## src/rtl/adc_serial_pkg.sv

```systemverilog
// Shared types and sizing helpers for the serial ADC responder.
package adc_serial_pkg;

    typedef enum logic [1:0] {
        IDLE,
        SHIFT,
        TAIL
    } state_e;

    function automatic int unsigned frame_len(input int unsigned data_bits,
                                              input int unsigned lead_zeros);
        return data_bits + lead_zeros;
    endfunction

    // Bit counter must be able to hold the value F itself (terminal count).
    function automatic int unsigned idx_width(input int unsigned frame_bits);
        return unsigned'($clog2(frame_bits + 1));
    endfunction

endpackage

```

## src/rtl/edge_sync.sv

```systemverilog
// Multi-flop synchronizer for an asynchronous pin with rise/fall detect on the synced level.
module edge_sync #(
    parameter int unsigned SYNC_STAGES = 2,
    parameter logic        RESET_VAL   = 1'b0
) (
    input  logic clk,
    input  logic reset_n,
    input  logic din,
    output logic rise,
    output logic fall
);

    logic [SYNC_STAGES-1:0] sync_q;
    logic                   prev_q;

    always_ff @(posedge clk or negedge reset_n) begin
        if (!reset_n) begin
            sync_q <= {SYNC_STAGES{RESET_VAL}};
            prev_q <= RESET_VAL;
        end else begin
            sync_q <= {sync_q[SYNC_STAGES-2:0], din};
            prev_q <= sync_q[SYNC_STAGES-1];
        end
    end

    // Decoded from flops only, so the consumer sees the edge one cycle after the last stage.
    assign rise = sync_q[SYNC_STAGES-1] & ~prev_q;
    assign fall = ~sync_q[SYNC_STAGES-1] & prev_q;

endmodule

```

## src/rtl/adc_serial_responder.sv

```systemverilog
// Serial ADC stand-in: shifts a held sample out MSB first behind a run of lead zeros.
module adc_serial_responder
    import adc_serial_pkg::*;
#(
    parameter int unsigned DATA_BITS   = 12,
    parameter int unsigned LEAD_ZEROS  = 3,
    parameter int unsigned SYNC_STAGES = 2
) (
    input  logic                 clk,
    input  logic                 reset_n,
    input  logic [DATA_BITS-1:0] sample,
    input  logic                 sample_valid,
    input  logic                 adc_cs,
    input  logic                 adc_clk,
    output logic                 adc_so,
    output logic                 busy,
    output logic                 frame_done,
    output logic                 short_frame
);

    localparam int unsigned FRAME_BITS = frame_len(DATA_BITS, LEAD_ZEROS);
    localparam int unsigned IDX_W      = idx_width(FRAME_BITS);

    logic cs_rise;
    logic cs_fall;
    logic sclk_fall;
    logic unused_sclk_rise;

    edge_sync #(
        .SYNC_STAGES (SYNC_STAGES),
        .RESET_VAL   (1'b1)
    ) u_cs_sync (
        .clk     (clk),
        .reset_n (reset_n),
        .din     (adc_cs),
        .rise    (cs_rise),
        .fall    (cs_fall)
    );

    edge_sync #(
        .SYNC_STAGES (SYNC_STAGES),
        .RESET_VAL   (1'b0)
    ) u_clk_sync (
        .clk     (clk),
        .reset_n (reset_n),
        .din     (adc_clk),
        .rise    (unused_sclk_rise),
        .fall    (sclk_fall)
    );

    state_e               state_q;
    logic [IDX_W-1:0]     idx_q;
    logic [DATA_BITS-1:0] hold_q;
    logic [DATA_BITS-1:0] shreg_q;
    logic [DATA_BITS-1:0] load_val;
    logic [IDX_W-1:0]     idx_nxt;

    // A load coinciding with the chip-select detect goes straight into the frame.
    assign load_val = sample_valid ? sample : hold_q;
    assign idx_nxt  = idx_q + 1'b1;

    function automatic logic frame_bit(input logic [IDX_W-1:0]     i,
                                       input logic [DATA_BITS-1:0] sr);
        int unsigned          pos;
        logic [DATA_BITS-1:0] shifted;
        pos = 32'(i);
        if (pos < LEAD_ZEROS || pos >= FRAME_BITS) begin
            return 1'b0;
        end
        shifted = sr << (pos - LEAD_ZEROS);
        return shifted[DATA_BITS-1];
    endfunction

    always_ff @(posedge clk or negedge reset_n) begin
        if (!reset_n) begin
            state_q     <= IDLE;
            idx_q       <= '0;
            hold_q      <= '0;
            shreg_q     <= '0;
            adc_so      <= 1'b0;
            busy        <= 1'b0;
            frame_done  <= 1'b0;
            short_frame <= 1'b0;
        end else begin
            frame_done  <= 1'b0;
            short_frame <= 1'b0;
            if (sample_valid) begin
                hold_q <= sample;
            end
            if (cs_rise) begin
                state_q <= IDLE;
                adc_so  <= 1'b0;
                busy    <= 1'b0;
                if (state_q == TAIL) begin
                    frame_done <= 1'b1;
                end
                if (state_q == SHIFT) begin
                    short_frame <= 1'b1;
                end
            end else begin
                case (state_q)
                    IDLE: begin
                        // An adc_clk edge in the same cycle as the select is dropped here.
                        if (cs_fall) begin
                            shreg_q <= load_val;
                            idx_q   <= '0;
                            state_q <= SHIFT;
                            busy    <= 1'b1;
                            adc_so  <= frame_bit('0, load_val);
                        end
                    end
                    SHIFT: begin
                        if (sclk_fall) begin
                            idx_q  <= idx_nxt;
                            adc_so <= frame_bit(idx_nxt, shreg_q);
                            if (idx_nxt == IDX_W'(FRAME_BITS)) begin
                                state_q <= TAIL;
                            end
                        end
                    end
                    TAIL: begin
                        adc_so <= 1'b0;
                    end
                    default: begin
                        state_q <= IDLE;
                        adc_so  <= 1'b0;
                        busy    <= 1'b0;
                    end
                endcase
            end
        end
    end

endmodule
```

## config.mk

```make
export PLATFORM = asap7
export DESIGN_NAME = adc_serial_responder
export DESIGN_NICKNAME = d
export VERILOG_FILES = /design/src/rtl/adc_serial_pkg.sv /design/src/rtl/edge_sync.sv /design/src/rtl/adc_serial_responder.sv
export SDC_FILE = /design/constraint.sdc
export NUM_CORES = 1
export LEC_CHECK = 0
export ABC_AREA = 1
export BUFFER_PORTS_ARGS = -buffer_cell BUFx2_ASAP7_75t_R
export CAP_MARGIN = 20
export CORE_MARGIN = 0.75
export CORE_UTILIZATION = 53
export CORNER = TC
export DETAILED_ROUTE_END_ITERATION = 6
export PLACE_DENSITY = 0.82
export SETUP_SLACK_MARGIN = 15.0
export SKIP_CTS_REPAIR_TIMING = 1
export SLEW_MARGIN = 20
export SYNTH_ARGS = -nofsm -noshare
export SYNTH_HDL_FRONTEND = slang
export SYNTH_SLANG_ARGS = --single-unit
```

## constraint.sdc

```tcl
# times in ps, capacitances in fF
create_clock -name clk -period 220 [get_ports clk]
set_input_delay 11 -clock clk [delete_from_list [all_inputs] [get_ports clk]]
set_output_delay 11 -clock clk [all_outputs]
set_load 10 [all_outputs]
```

==> Flow_metrics.wiki, run 1 <==
{| class="wikitable"
! Metric !! Value
|-
| Status || finished, violations left
|-
| Violations in the final reports || hold timing, setup timing
|-
| Count of yosys warnings during synthesis || 1
|-
| Clock insertion delay at the later pin of the skew report || 55 ps
|-
| Routed length per instance || 1.32 um
|-
| Antenna Nets Post-Route || 0
|-
| Setup repair after global routing missed its margin || yes
|-
| Final weighted congestion in routability-driven placement || 0.504
|-
| Synth-to-layout area growth || 33.3%
|-
| Die height || 9.14 um
|-
| Hold WC Path Type || input port to register
|-
| Setup slack of the worst register-to-register path || -9 ps
|-
| Chip width || 9.14 um
|-
| Register cell area after layout || 15.2 um2
|-
| Slew HR || 67.4%
|-
| Compound-cell area share of the yosys netlist || 19.0%
|-
| Number of antenna cells inserted || 0
|-
| Iter 0 DRT Violations || 60
|-
| Crit share post-route || 104%
|-
| Mapped cell area || 30.9 um2
|-
| Clock buffer count from CTS || 5
|-
| All-Layer GR Usage || 6.92%
|-
| CTS HTree Levels || 2
|-
| Post-CTS clock slew at the launch and capture registers of the worst setup and hold paths || 42 ps
|-
| Placed wire-length estimate || 345 um
|-
| Share of synthesized registers carrying an async set or reset || 100%
|-
| Total Negative Setup Slacks || -115 ps
|-
| Maximum Capacitance Violations || 0
|-
| Setup crit start || state_q[1]
|-
| Transition time at the pin with the least slew margin || 104 ps
|-
| Maximum number of pins on one net before global-route repair || 25
|-
| Worst path required time || 257 ps
|-
| Initial Util || 53.7%
|-
| Fraction of the mapped netlist area in adder cells || 0%
|-
| Static leakage || 30.3 nW
|-
| Combined area of the multi-input logic cells || 12.8 um2
|-
| Number of cells in the finished layout apart from fillers || 382
|-
| Count of mapped cells out of synthesis || 203
|-
| Capturing element type of the critical path || register
|-
| Busiest metal layer after global routing || M3
|-
| P per Cell Area || 21200 mW/mm2
|-
| PnR Total Power || 0.000876 W
|-
| Overflow left after global routing || 0
|-
| Number of failing hold endpoints at the final stage || 1
|-
| Max FO, Critical Path || 6
|-
| F_max || 4.36 GHz
|-
| Number of cells on the worst hold path || 5
|-
| Worst setup timing slack at the placement stage || -10.6 ps
|-
| Area share of and/or/nand/nor cells after synthesis || 20.0%
|-
| Critical register-to-register path startpoint || state_q[1]
|-
| Core region area || 57.6 um2
|-
| Clk root buf || BUFx2_ASAP7_75t_R
|-
| Placed Cells || 330
|-
| Xor-xnor portion of the synthesized cell area || 1.04%
|-
| Total of buffers placed on input and output ports || 20
|-
| Grt M3 use || 14.9%
|-
| Most common flop cell mapped by yosys || DFFASRHQNx1_ASAP7_75t_R
|-
| Max-slew violation count || 0
|-
| CTS Buffer Depth || 2
|-
| Fraction of the yosys area taken by sequential cells || 49.0%
|-
| M2 usage || 14.5%
|-
| Global routing M4 resource utilization || 1.82%
|-
| WL final || 503 um
|-
| Number of search-and-repair iterations in the first detailed-routing pass || 2
|-
| Worst EP arrival || 266 ps
|-
| Most common cell after layout, fill and taps aside || BUFx2_ASAP7_75t_R
|-
| Worst Path Class, Setup || register to register
|-
| Detail-routed via count per cell || 5.34
|-
| Number of nets in the layout || 342
|-
| Shortest clock period the worst path allows after layout || 229 ps
|-
| TritonCTS clock tree || built
|-
| Peak supply drop || 0.00601 V
|-
| End of the critical path || shreg_q[11]
|-
| Count of endpoints failing setup in the final report || 19
|-
| Kind of start point of the critical path || register
|-
| Fill cell count || 274
|-
| Die area || 83.5 um2
|-
| Worst hold slack || -1.28 ps
|-
| Number of rows in the core area || 28
|-
| Share of layout cells above drive strength 1 || 45.7%
|-
| Count of clock tree sinks || 40
|-
| Global-route wire length before repair || 762 um
|-
| Worst setup margin || -9.17 ps
|-
| Post-detailed-route DRC marker count || 0
|-
| Worst Skew || 6.13 ps
|-
| Total vias in the final route || 2039
|-
| Number of global-route vias before repair || 1803
|-
| Syn_area_per_cell || 0.152 um2
|-
| IO Count || 21
|-
| Top library cells by usage in the layout, fill and taps aside || 54 x BUFx2_ASAP7_75t_R, 40 x DFFASRHQNx1_ASAP7_75t_R, 40 x TIEHIx1_ASAP7_75t_R
|-
| Length in cells of the worst reg-to-reg path || 5
|-
| Capture instance of the worst register-to-register path || shreg_q[11]
|-
| Dominant combinational cell family by area after synthesis || simple AND/OR/NAND/NOR gates
|-
| Synthesized flop and latch total || 40
|-
| Number of distinct library cells after synthesis || 31
|}
## metrics by stage
stage	area (um2)	util [%]
6_report	41.2	71.6
5_1_grt	41.2	71.6
4_1_cts	37.5	65.1
3_5_place_dp	36.8	63.9
3_3_place_gp	36.8	63.9
2_1_floorplan	33.2	-
## power by group
group          leakage [nW]  internal [W]  total [W]  switching [W]
Sequential             6.88      0.000253   0.000301      0.0000474
Clock                 0.827     0.0000464   0.000120      0.0000738
Combinational          22.6      0.000220   0.000455       0.000235
Total                  30.3      0.000520   0.000876       0.000356
## routing by layer
| metal | part of all wire, % | wire length (um) |
|---|---|---|
| M7 | 0 | 0 |
| M6 | 0 | 0 |
| M5 | 2.4 | 12 |
| M4 | 5.8 | 29 |
| M3 | 56 | 283 |
| M2 | 35 | 177 |
## cells in the mapped netlist, types with 2 or more instances
library cell             number  area [um2]
OA21x2_ASAP7_75t_R           23        2.35
NAND2x1_ASAP7_75t_R          37        3.24
NOR2x1_ASAP7_75t_R           16        1.40
AOI21x1_ASAP7_75t_R           5       0.583
OAI21x1_ASAP7_75t_R          18        2.10
BUFx12f_ASAP7_75t_R           2       0.525
INVx1_ASAP7_75t_R            21       0.919
INVx2_ASAP7_75t_R             8       0.467
NAND2x2_ASAP7_75t_R           2       0.292
BUFx6f_ASAP7_75t_R            2       0.292
DFFASRHQNx1_ASAP7_75t_R      40        15.2
AO21x1_ASAP7_75t_R            4       0.350
OR3x1_ASAP7_75t_R             2       0.175
NOR2x2_ASAP7_75t_R            2       0.292
INVx4_ASAP7_75t_R             2       0.175
XNOR2x2_ASAP7_75t_R           2       0.321
BUFx3_ASAP7_75t_R             2       0.175
NAND3x1_ASAP7_75t_R           2       0.321
## how the worst min path moves through the flow
stage	start	to
2_1_floorplan	reset_n	u_cs_sync.prev_q
3_3_place_gp	adc_clk	u_clk_sync.sync_q[0]
3_5_place_dp	adc_cs	u_cs_sync.sync_q[0]
4_1_cts	adc_cs	u_cs_sync.sync_q[0]
5_1_grt	sample[7]	hold_q[7]
6_report	sample[7]	hold_q[7]
## registers in the layout, indices dropped and copies added, names as in the netlist
name and flops:
hold_q 12, idx_q 4, u_cs_sync.sync_q 2, shreg_q 12, busy 1, short_frame 1
frame_done 1, u_cs_sync.prev_q 1, state_q 2, u_clk_sync.prev_q 1, adc_so 1, u_clk_sync.sync_q 2
## cells by family (layout without fill, tap and decap cells)
kind of cell              count (synthesis)  after routing
AOI/OAI and AO/OA                        53             53
xor gates and xnor gates                  2              2
buffers and inverters                    43            127
and+or+nand+nor                          64             64
other                                     1             40
DFF                                      40             40
## cell type report
cell class	count	area share [%]
multi-input combinational	119	31.2
tap	56	3.96
clock inverter	2	0.389
sequential	40	36.8
tie	40	4.24
timing repair buffer	85	17.3
clock buffer	6	1.38
inverter	34	4.77
## critical path, stage by stage (launching register included)
cell and delay (ps):
DFFASRHQNx1_ASAP7_75t_R 82, NAND2x1_ASAP7_75t_R 18, OR3x2_ASAP7_75t_R 45, BUFx10_ASAP7_75t_R 30
NAND2x1_ASAP7_75t_R 13, OA21x2_ASAP7_75t_R 23
Power figures use the tool's default switching activity.
==> run 2: changes to the inputs <==
ABC_AREA = default   (was 1)
CORE_UTILIZATION = 52   (was 53)
PLACE_DENSITY = 0.81   (was 0.82)
==> Flow_metrics.wiki, run 2 <==
{| class="wikitable"
! Metric !! Value
|-
| Status || finished, violations left
|-
| Violations in the final reports || setup timing
|-
| CTS Buffer Depth || 2 (unchanged)
|-
| Clk root buf || BUFx2_ASAP7_75t_R
|-
| Biggest area consumer among synthesized cells || DFFASRHQNx1_ASAP7_75t_R
|-
| Most common cell after layout, fill and taps aside || BUFx2_ASAP7_75t_R
|-
| Number of rows in the core area || 26 (-7.1%)
|-
| Initial Util || 53.0% (-0.69 points)
|-
| Switching power total || 0.000179 W (-50%)
|-
| Mapped cell area || 26.5 um2 (-14%)
|-
| Max-slew violation count || 0 (unchanged)
|-
| Count of endpoints failing setup in the final report || 6 (-13)
|-
| Most common flop cell mapped by yosys || DFFASRHQNx1_ASAP7_75t_R
|-
| Internal portion of total power || 0.000364 W (-30%)
|-
| Share of synthesized registers carrying an async set or reset || 100% (unchanged)
|-
| Peak supply drop || 0.00332 V (-45%)
|-
| Leading cell type by number of instances after synthesis || DFFASRHQNx1_ASAP7_75t_R
|-
| Worst path required time || 257 ps (about the same)
|-
| Setup repair after global routing missed its margin || yes
|-
| Detail-routed via count per cell || 5.69 (+6.6%)
|-
| Count of clock tree sinks || 40 (unchanged)
|-
| Clock insertion delay at the later pin of the skew report || 54 ps (about the same)
|-
| CTS HTree Levels || 2 (unchanged)
|-
| Fraction of power consumed by combinational cells || 35.3% (-17 points)
|-
| Die area || 74.7 um2 (-11%)
|-
| Chip width || 8.64 um (-5.4%)
|-
| Core region area || 50.0 um2 (-13%)
|-
| Post-Place Cell Area || 33.0 um2 (-10%)
|-
| Static leakage || 25.9 nW (-15%)
|-
| Number of cells in the finished layout apart from fillers || 346 (-9.4%)
|-
| All-Layer GR Usage || 7.65% (+0.73 points)
|-
| Top library cells by usage in the layout, fill and taps aside || 63 x BUFx2_ASAP7_75t_R, 40 x DFFASRHQNx1_ASAP7_75t_R, 40 x TIEHIx1_ASAP7_75t_R
|-
| Number of antenna cells inserted || 0 (unchanged)
|-
| Overflow left after global routing || 0 (unchanged)
|-
| TritonCTS clock tree || built
|-
| Sequential share of power || 41.6% (+7.3 points)
|-
| Worst setup timing slack at the placement stage || -18.1 ps (-7.57 ps)
|-
| Largest cells by area after synthesis || DFFASRHQNx1_ASAP7_75t_R 57%, NAND2x1_ASAP7_75t_R 6.3%, AO21x1_ASAP7_75t_R 5.9%
|-
| Synth-to-layout area growth || 40.6%
|-
| WL final || 510 um (+1.4%)
|-
| Iter 0 DRT Violations || 36 (-40%)
|-
| F_max || 4.11 GHz (-5.8%)
|-
| Fraction of the yosys area taken by sequential cells || 57.1% (+8.1 points)
|-
| P per Cell Area || 14600 mW/mm2 (-31%)
|-
| Number of nets in the layout || 310 (-9.4%)
|-
| Share of layout cells above drive strength 1 || 42.5% (-3.2 points)
|-
| Max FO, Critical Path || 4 (-2)
|-
| Core occupancy in the finished layout || 74.6% (+2.9 points)
|-
| PnR Total Power || 0.000543 W (-38%)
|-
| Routed length per instance || 1.47 um (+12%)
|-
| Clock buffer count from CTS || 5 (unchanged)
|-
| Worst Skew || 5.26 ps (-0.872 ps)
|-
| Total vias in the final route || 1968 (-3.5%)
|-
| List of most frequent post-synthesis cells || 40 x DFFASRHQNx1_ASAP7_75t_R, 19 x NAND2x1_ASAP7_75t_R, 18 x AO21x1_ASAP7_75t_R, 18 x INVx1_ASAP7_75t_R, 15 x OA21x2_ASAP7_75t_R
|-
| Top flop regs || hold_q: 12 flops, shreg_q: 12 flops, idx_q: 4 flops
|-
| Hold WC Path Type || input port to register
|-
| Maximum Capacitance Violations || 0 (unchanged)
|-
| Number of search-and-repair iterations in the first detailed-routing pass || 2 (unchanged)
|-
| Fill cell count || 213 (-22%)
|-
| Worst EP arrival || 281 ps (+14 ps)
|-
| Capturing element type of the critical path || register
|-
| Maximum number of pins on one net before global-route repair || 22 (-12%)
|-
| Total of buffers placed on input and output ports || 20 (unchanged)
|-
| Switching fraction of total power || 32.9% (-7.7 points)
|-
| Portion of total power attributed to the clock network || 23.1% (+9.4 points)
|-
| Count of mapped cells out of synthesis || 169 (-17%)
|-
| Die height || 8.64 um (-5.4%)
|-
| Number of failing hold endpoints at the final stage || 0 (-1)
|-
| Post-synth top area share || 57.1% (+8.1 points)
|-
| Final weighted congestion in routability-driven placement || 0.493 (-2.2%)
|-
| Crit share post-route || 111% (+6.4 points)
|-
| Worst Path Class, Setup || register to register
|-
| Placed Cells || 294 (-11%)
|-
| Global-route wire length before repair || 731 um (-4.1%)
|-
| Post-CTS clock slew at the launch and capture registers of the worst setup and hold paths || 37 ps (-4 ps)
|-
| IO Count || 21 (unchanged)
|-
| Slew HR || 70.4% (+3.0 points)
|-
| Kind of start point of the critical path || register
|-
| Post-route design area || 37.3 um2 (-9.5%)
|-
| Syn_area_per_cell || 0.157 um2 (+3.1%)
|-
| Number of distinct library cells after synthesis || 26 (-16%)
|-
| Antenna Nets Post-Route || 0 (unchanged)
|-
| Count of yosys warnings during synthesis || 1 (unchanged)
|-
| Post-detailed-route DRC marker count || 0 (unchanged)
|-
| Transition time at the pin with the least slew margin || 94.7 ps (-9.54 ps)
|-
| Worst setup margin || -23.3 ps (-14.1 ps)
|-
| Number of global-route vias before repair || 1703 (-5.5%)
|-
| Shortest clock period the worst path allows after layout || 243 ps (+14.1 ps)
|-
| Placed wire-length estimate || 330 um (-4.5%)
|-
| Synthesized flop and latch total || 40 (unchanged)
|}
-- run 2: changes by cell type after synthesis, sizes merged, moves of 3 or more --
cell / previous run / this run
NAND2: 39 / 19
OAI21: 18 / 3
INV: 34 / 20
AO21: 5 / 18
OA21: 23 / 15
NOR2: 18 / 13
AND2: 1 / 5
AND3: 0 / 4
OA211: 0 / 4
OR3: 2 / 5
-- run 2: worst max-delay path, cell delays in order (launching register included) --
cell,delay [ps]
DFFASRHQNx1_ASAP7_75t_R,73
BUFx3_ASAP7_75t_R,29
INVx3_ASAP7_75t_R,10
OA211x2_ASAP7_75t_R,33
AOI22x1_ASAP7_75t_R,14
AND5x1_ASAP7_75t_R,41
AO32x1_ASAP7_75t_R,25
-- run 2: power groups by stage --
stage	Clock, W	Sequential, W	Combinational, W
floorplan	0	0.000230	0.000125
global route	0.000131	0.000228	0.000200
detailed placement	0	0.000231	0.000169
CTS	0.000125	0.000225	0.000170
finish	0.000126	0.000226	0.000192
global placement	0	0.000231	0.000167
-- run 2: path summary, 6_finish.rpt --
| path | from | end | slack, ps | depth (start not counted) |
|---|---|---|---|---|
| max reg2reg | idx_q[0] | adc_so | -23 | 6 |
| max in group asynchronous | reset_n | u_cs_sync.prev_q | 133 | 5 |
| min | sample[10] | hold_q[10] | 7 | 4 |
| min in group asynchronous | reset_n | hold_q[4] | 20 | 5 |
| min reg2reg | u_clk_sync.sync_q[0] | u_clk_sync.sync_q[1] | 46 | 1 |
| max | idx_q[0] | adc_so | -23 | 6 |
-- run 2: kinds of logic (layout without fill, tap and decap cells) --
family,Yosys count,after routing,share of synthesized area [%]
xor gates and xnor gates,1,1,0.604
other,1,40,0.165
AOI/OAI and AO/OA,46,46,17.6
DFF,40,40,57.1
and+or+nand+nor,54,56,18.4
buffers and inverters,27,111,6.10
-- run 2: cell type report --
cell class,count,area (um2),share of cell area [%]
flip-flops and latches,40,15.2,40.6
multi-input cells,103,10.4,27.7
repair buffers,83,6.77,18.1
tie cells,40,1.75,4.69
well taps,52,1.52,4.06
inverters,20,0.977,2.62
clock buffers,7,0.714,1.91
clock inverters,1,0.0729,0.195
-- run 2: metal layers --
metal / track usage (%) / wire, um
M5: 2.75 / 17
M3: 16.1 / 284
M4: 2.34 / 41
M2: 16.1 / 166
M7: 0 / 0
M6: 0 / 0
-- run 2: metrics by stage --
step | setup TNS (ps) | hold slack (ps)
final | -67.1 | 7.05
after global placement | -30.2 | 16.4
after CTS | -82.5 | -49.3
after global routing | -124 | 3.61
after floorplan | -58.2 | -15.7
after detailed placement | -42.7 | 16.5
==> run 3: changes to the inputs <==
PLACE_DENSITY = default   (was 0.81)
PLACE_DENSITY_LB_ADDON = 0.08   (was default)
SETUP_SLACK_MARGIN = default   (was 15.0)
==> Flow_metrics.wiki, run 3 (synthesis gave the netlist of run 2 again) <==
{| class="wikitable"
! Metric !! Value
|-
| Status || finished, violations left
|-
| Violations in the final reports || setup timing
|-
| Clock buffer count from CTS || 5 (unchanged)
|-
| Peak supply drop || 0.00459 V (+38%)
|-
| Core region area || 50.0 um2 (unchanged)
|-
| Number of nets in the layout || 314 (+1.3%)
|-
| Worst setup timing slack at the placement stage || -26.4 ps (-8.31 ps)
|-
| Count of clock tree sinks || 40 (unchanged)
|-
| Maximum number of pins on one net before global-route repair || 29 (+32%)
|-
| TritonCTS clock tree || built
|-
| P per Cell Area || 14200 mW/mm2 (-2.5%)
|-
| Post-detailed-route DRC marker count || 0 (unchanged)
|-
| Synth-to-layout area growth || 40.2%
|-
| Hold WC Path Type || input port to register
|-
| Initial Util || 53.0% (unchanged)
|-
| Number of rows in the core area || 26 (unchanged)
|-
| Number of antenna cells inserted || 0 (unchanged)
|-
| Worst Path Class, Setup || register to register
|-
| Top flop regs || hold_q: 12 flops, shreg_q: 12 flops, idx_q: 4 flops
|-
| WP depth || 4 (-2)
|-
| Number of search-and-repair iterations in the first detailed-routing pass || 2 (unchanged)
|-
| WL final || 492 um (-3.5%)
|-
| Slowest stage cell, crit path || DFFASRHQNx1_ASAP7_75t_R
|-
| Most common cell after layout, fill and taps aside || BUFx2_ASAP7_75t_R
|-
| Worst setup margin || -31.6 ps (-8.28 ps)
|-
| Maximum single-stage delay on the critical path || 92 ps (+19 ps)
|-
| All-Layer GR Usage || 7.48% (-0.18 points)
|-
| IO Count || 21 (unchanged)
|-
| Setup repair after global routing missed its margin || yes
|-
| Capturing element type of the critical path || register
|-
| Die area || 74.7 um2 (unchanged)
|-
| Worst Skew || 5.28 ps (+0.0220 ps)
|-
| Worst path required time || 269 ps (+12 ps)
|-
| Crit share post-route || 114% (+3.8 points)
|-
| Die height || 8.64 um (unchanged)
|-
| Length in cells of the worst reg-to-reg path || 4 (-2)
|-
| Chip width || 8.64 um (unchanged)
|-
| Grt M3 use || 16.0% (-0.13 points)
|-
| Antenna Nets Post-Route || 0 (unchanged)
|-
| M2 usage || 15.0% (-1.1 points)
|-
| Clk root buf || BUFx2_ASAP7_75t_R
|-
| Number of cells on the worst hold path || 4 (unchanged)
|-
| Static leakage || 25.9 nW (-0.13%)
|-
| Shortest clock period the worst path allows after layout || 252 ps (+8.28 ps)
|-
| Detail-routed via count per cell || 5.65 (-0.66%)
|-
| CTS HTree Levels || 2 (unchanged)
|-
| Crit path cell chain || OA211x2, OR5x1, AND5x1, AO32x1
|-
| Max FO, Critical Path || 7 (+3)
|-
| Routed length per instance || 1.41 um (-4.4%)
|-
| Final weighted congestion in routability-driven placement || 0.510 (+3.5%)
|-
| Placed wire-length estimate || 331 um (+0.42%)
|-
| Overflow left after global routing || 0 (unchanged)
|-
| Number of failing hold endpoints at the final stage || 0 (unchanged)
|-
| Global-route wire length before repair || 715 um (-2.2%)
|-
| F_max || 3.97 GHz (-3.3%)
|-
| Total of buffers placed on input and output ports || 20 (unchanged)
|-
| Top library cells by usage in the layout, fill and taps aside || 62 x BUFx2_ASAP7_75t_R, 40 x DFFASRHQNx1_ASAP7_75t_R, 40 x TIEHIx1_ASAP7_75t_R
|-
| Number of global-route vias before repair || 1715 (+0.70%)
|-
| Worst hold slack || 7.48 ps (+0.428 ps)
|-
| Total vias in the final route || 1972 (+0.20%)
|-
| Iter 0 DRT Violations || 30 (-17%)
|-
| CP top delay family || flip-flops
|-
| Worst EP arrival || 301 ps (+20 ps)
|-
| Share of layout cells above drive strength 1 || 43.1% (+0.58 points)
|-
| Post-CTS clock slew at the launch and capture registers of the worst setup and hold paths || 35 ps (-2 ps)
|-
| Maximum Capacitance Violations || 0 (unchanged)
|-
| CTS Buffer Depth || 2 (unchanged)
|-
| Transition time at the pin with the least slew margin || 106 ps (+11.2 ps)
|-
| Global routing M4 resource utilization || 2.45% (+0.11 points)
|-
| Max-slew violation count || 0 (unchanged)
|-
| Kind of start point of the critical path || register
|-
| Setup slack of the worst register-to-register path || -32 ps (-8 ps)
|-
| Busiest metal layer after global routing || M3
|-
| Count of endpoints failing setup in the final report || 6 (unchanged)
|-
| Worst path buffer plus inverter count || 0 (-2)
|-
| Clock insertion delay at the later pin of the skew report || 53 ps (about the same)
|-
| Slew HR || 66.9% (-3.5 points)
|}
## run 3: worst paths after layout
path / startpoint / to
worst min register to register: u_cs_sync.sync_q[0] / u_cs_sync.sync_q[1]
worst max register to register: idx_q[1] / adc_so
worst max-delay path: idx_q[1] / adc_so
worst min-delay path: sample[8] / hold_q[8]
max in group asynchronous: reset_n / shreg_q[7]
min in group asynchronous: reset_n / u_cs_sync.prev_q
## run 3: layout make-up
type,count,area (um2)
clock buffer,6,0.569
inverter,20,0.977
timing repair buffer,87,6.90
tie,40,1.75
multi-input combinational,103,10.2
clock inverter,1,0.0875
tap,52,1.52
fill,259,12.8
sequential,40,15.2
## run 3: per-layer routing
metal  wire length [um]  vias up  part of all wire [%]
M7                    0        -                     0
M6                    0        0                     0
M5                    9        0                   1.8
M4                   40       13                   8.1
M3                  270      102                    55
M2                  171     1082                    35
M1                    -      775                     -
## run 3: metrics by stage
step | instances | TNS [ps] | instance area [um2] | total power, W | utilization [%]
2_1_floorplan | 208 | -58.1 | 28.6 | 0.000355 | -
3_3_place_gp | 296 | -41.5 | 32.9 | 0.000395 | 65.8
6_report | 349 | -94.0 | 37.2 | 0.000528 | 74.3
5_1_grt | 349 | -133 | 37.2 | 0.000546 | 74.3
3_5_place_dp | 296 | -58.2 | 32.9 | 0.000399 | 65.8
4_1_cts | 303 | -122 | 33.6 | 0.000508 | 67.1
## run 3: where the power goes
| group | switching [W] | internal, W | total, W |
|---|---|---|---|
| clock network | 0.0000681 | 0.0000445 | 0.000113 |
| registers | 0.0000230 | 0.000206 | 0.000229 |
| logic | 0.0000843 | 0.000102 | 0.000186 |
## run 3: worst reg2reg max path: stages (launching register included)
cell                     delay (ps)
DFFASRHQNx1_ASAP7_75t_R          92
OA211x2_ASAP7_75t_R              56
OR5x1_ASAP7_75t_R                45
AND5x1_ASAP7_75t_R               25
AO32x1_ASAP7_75t_R               30
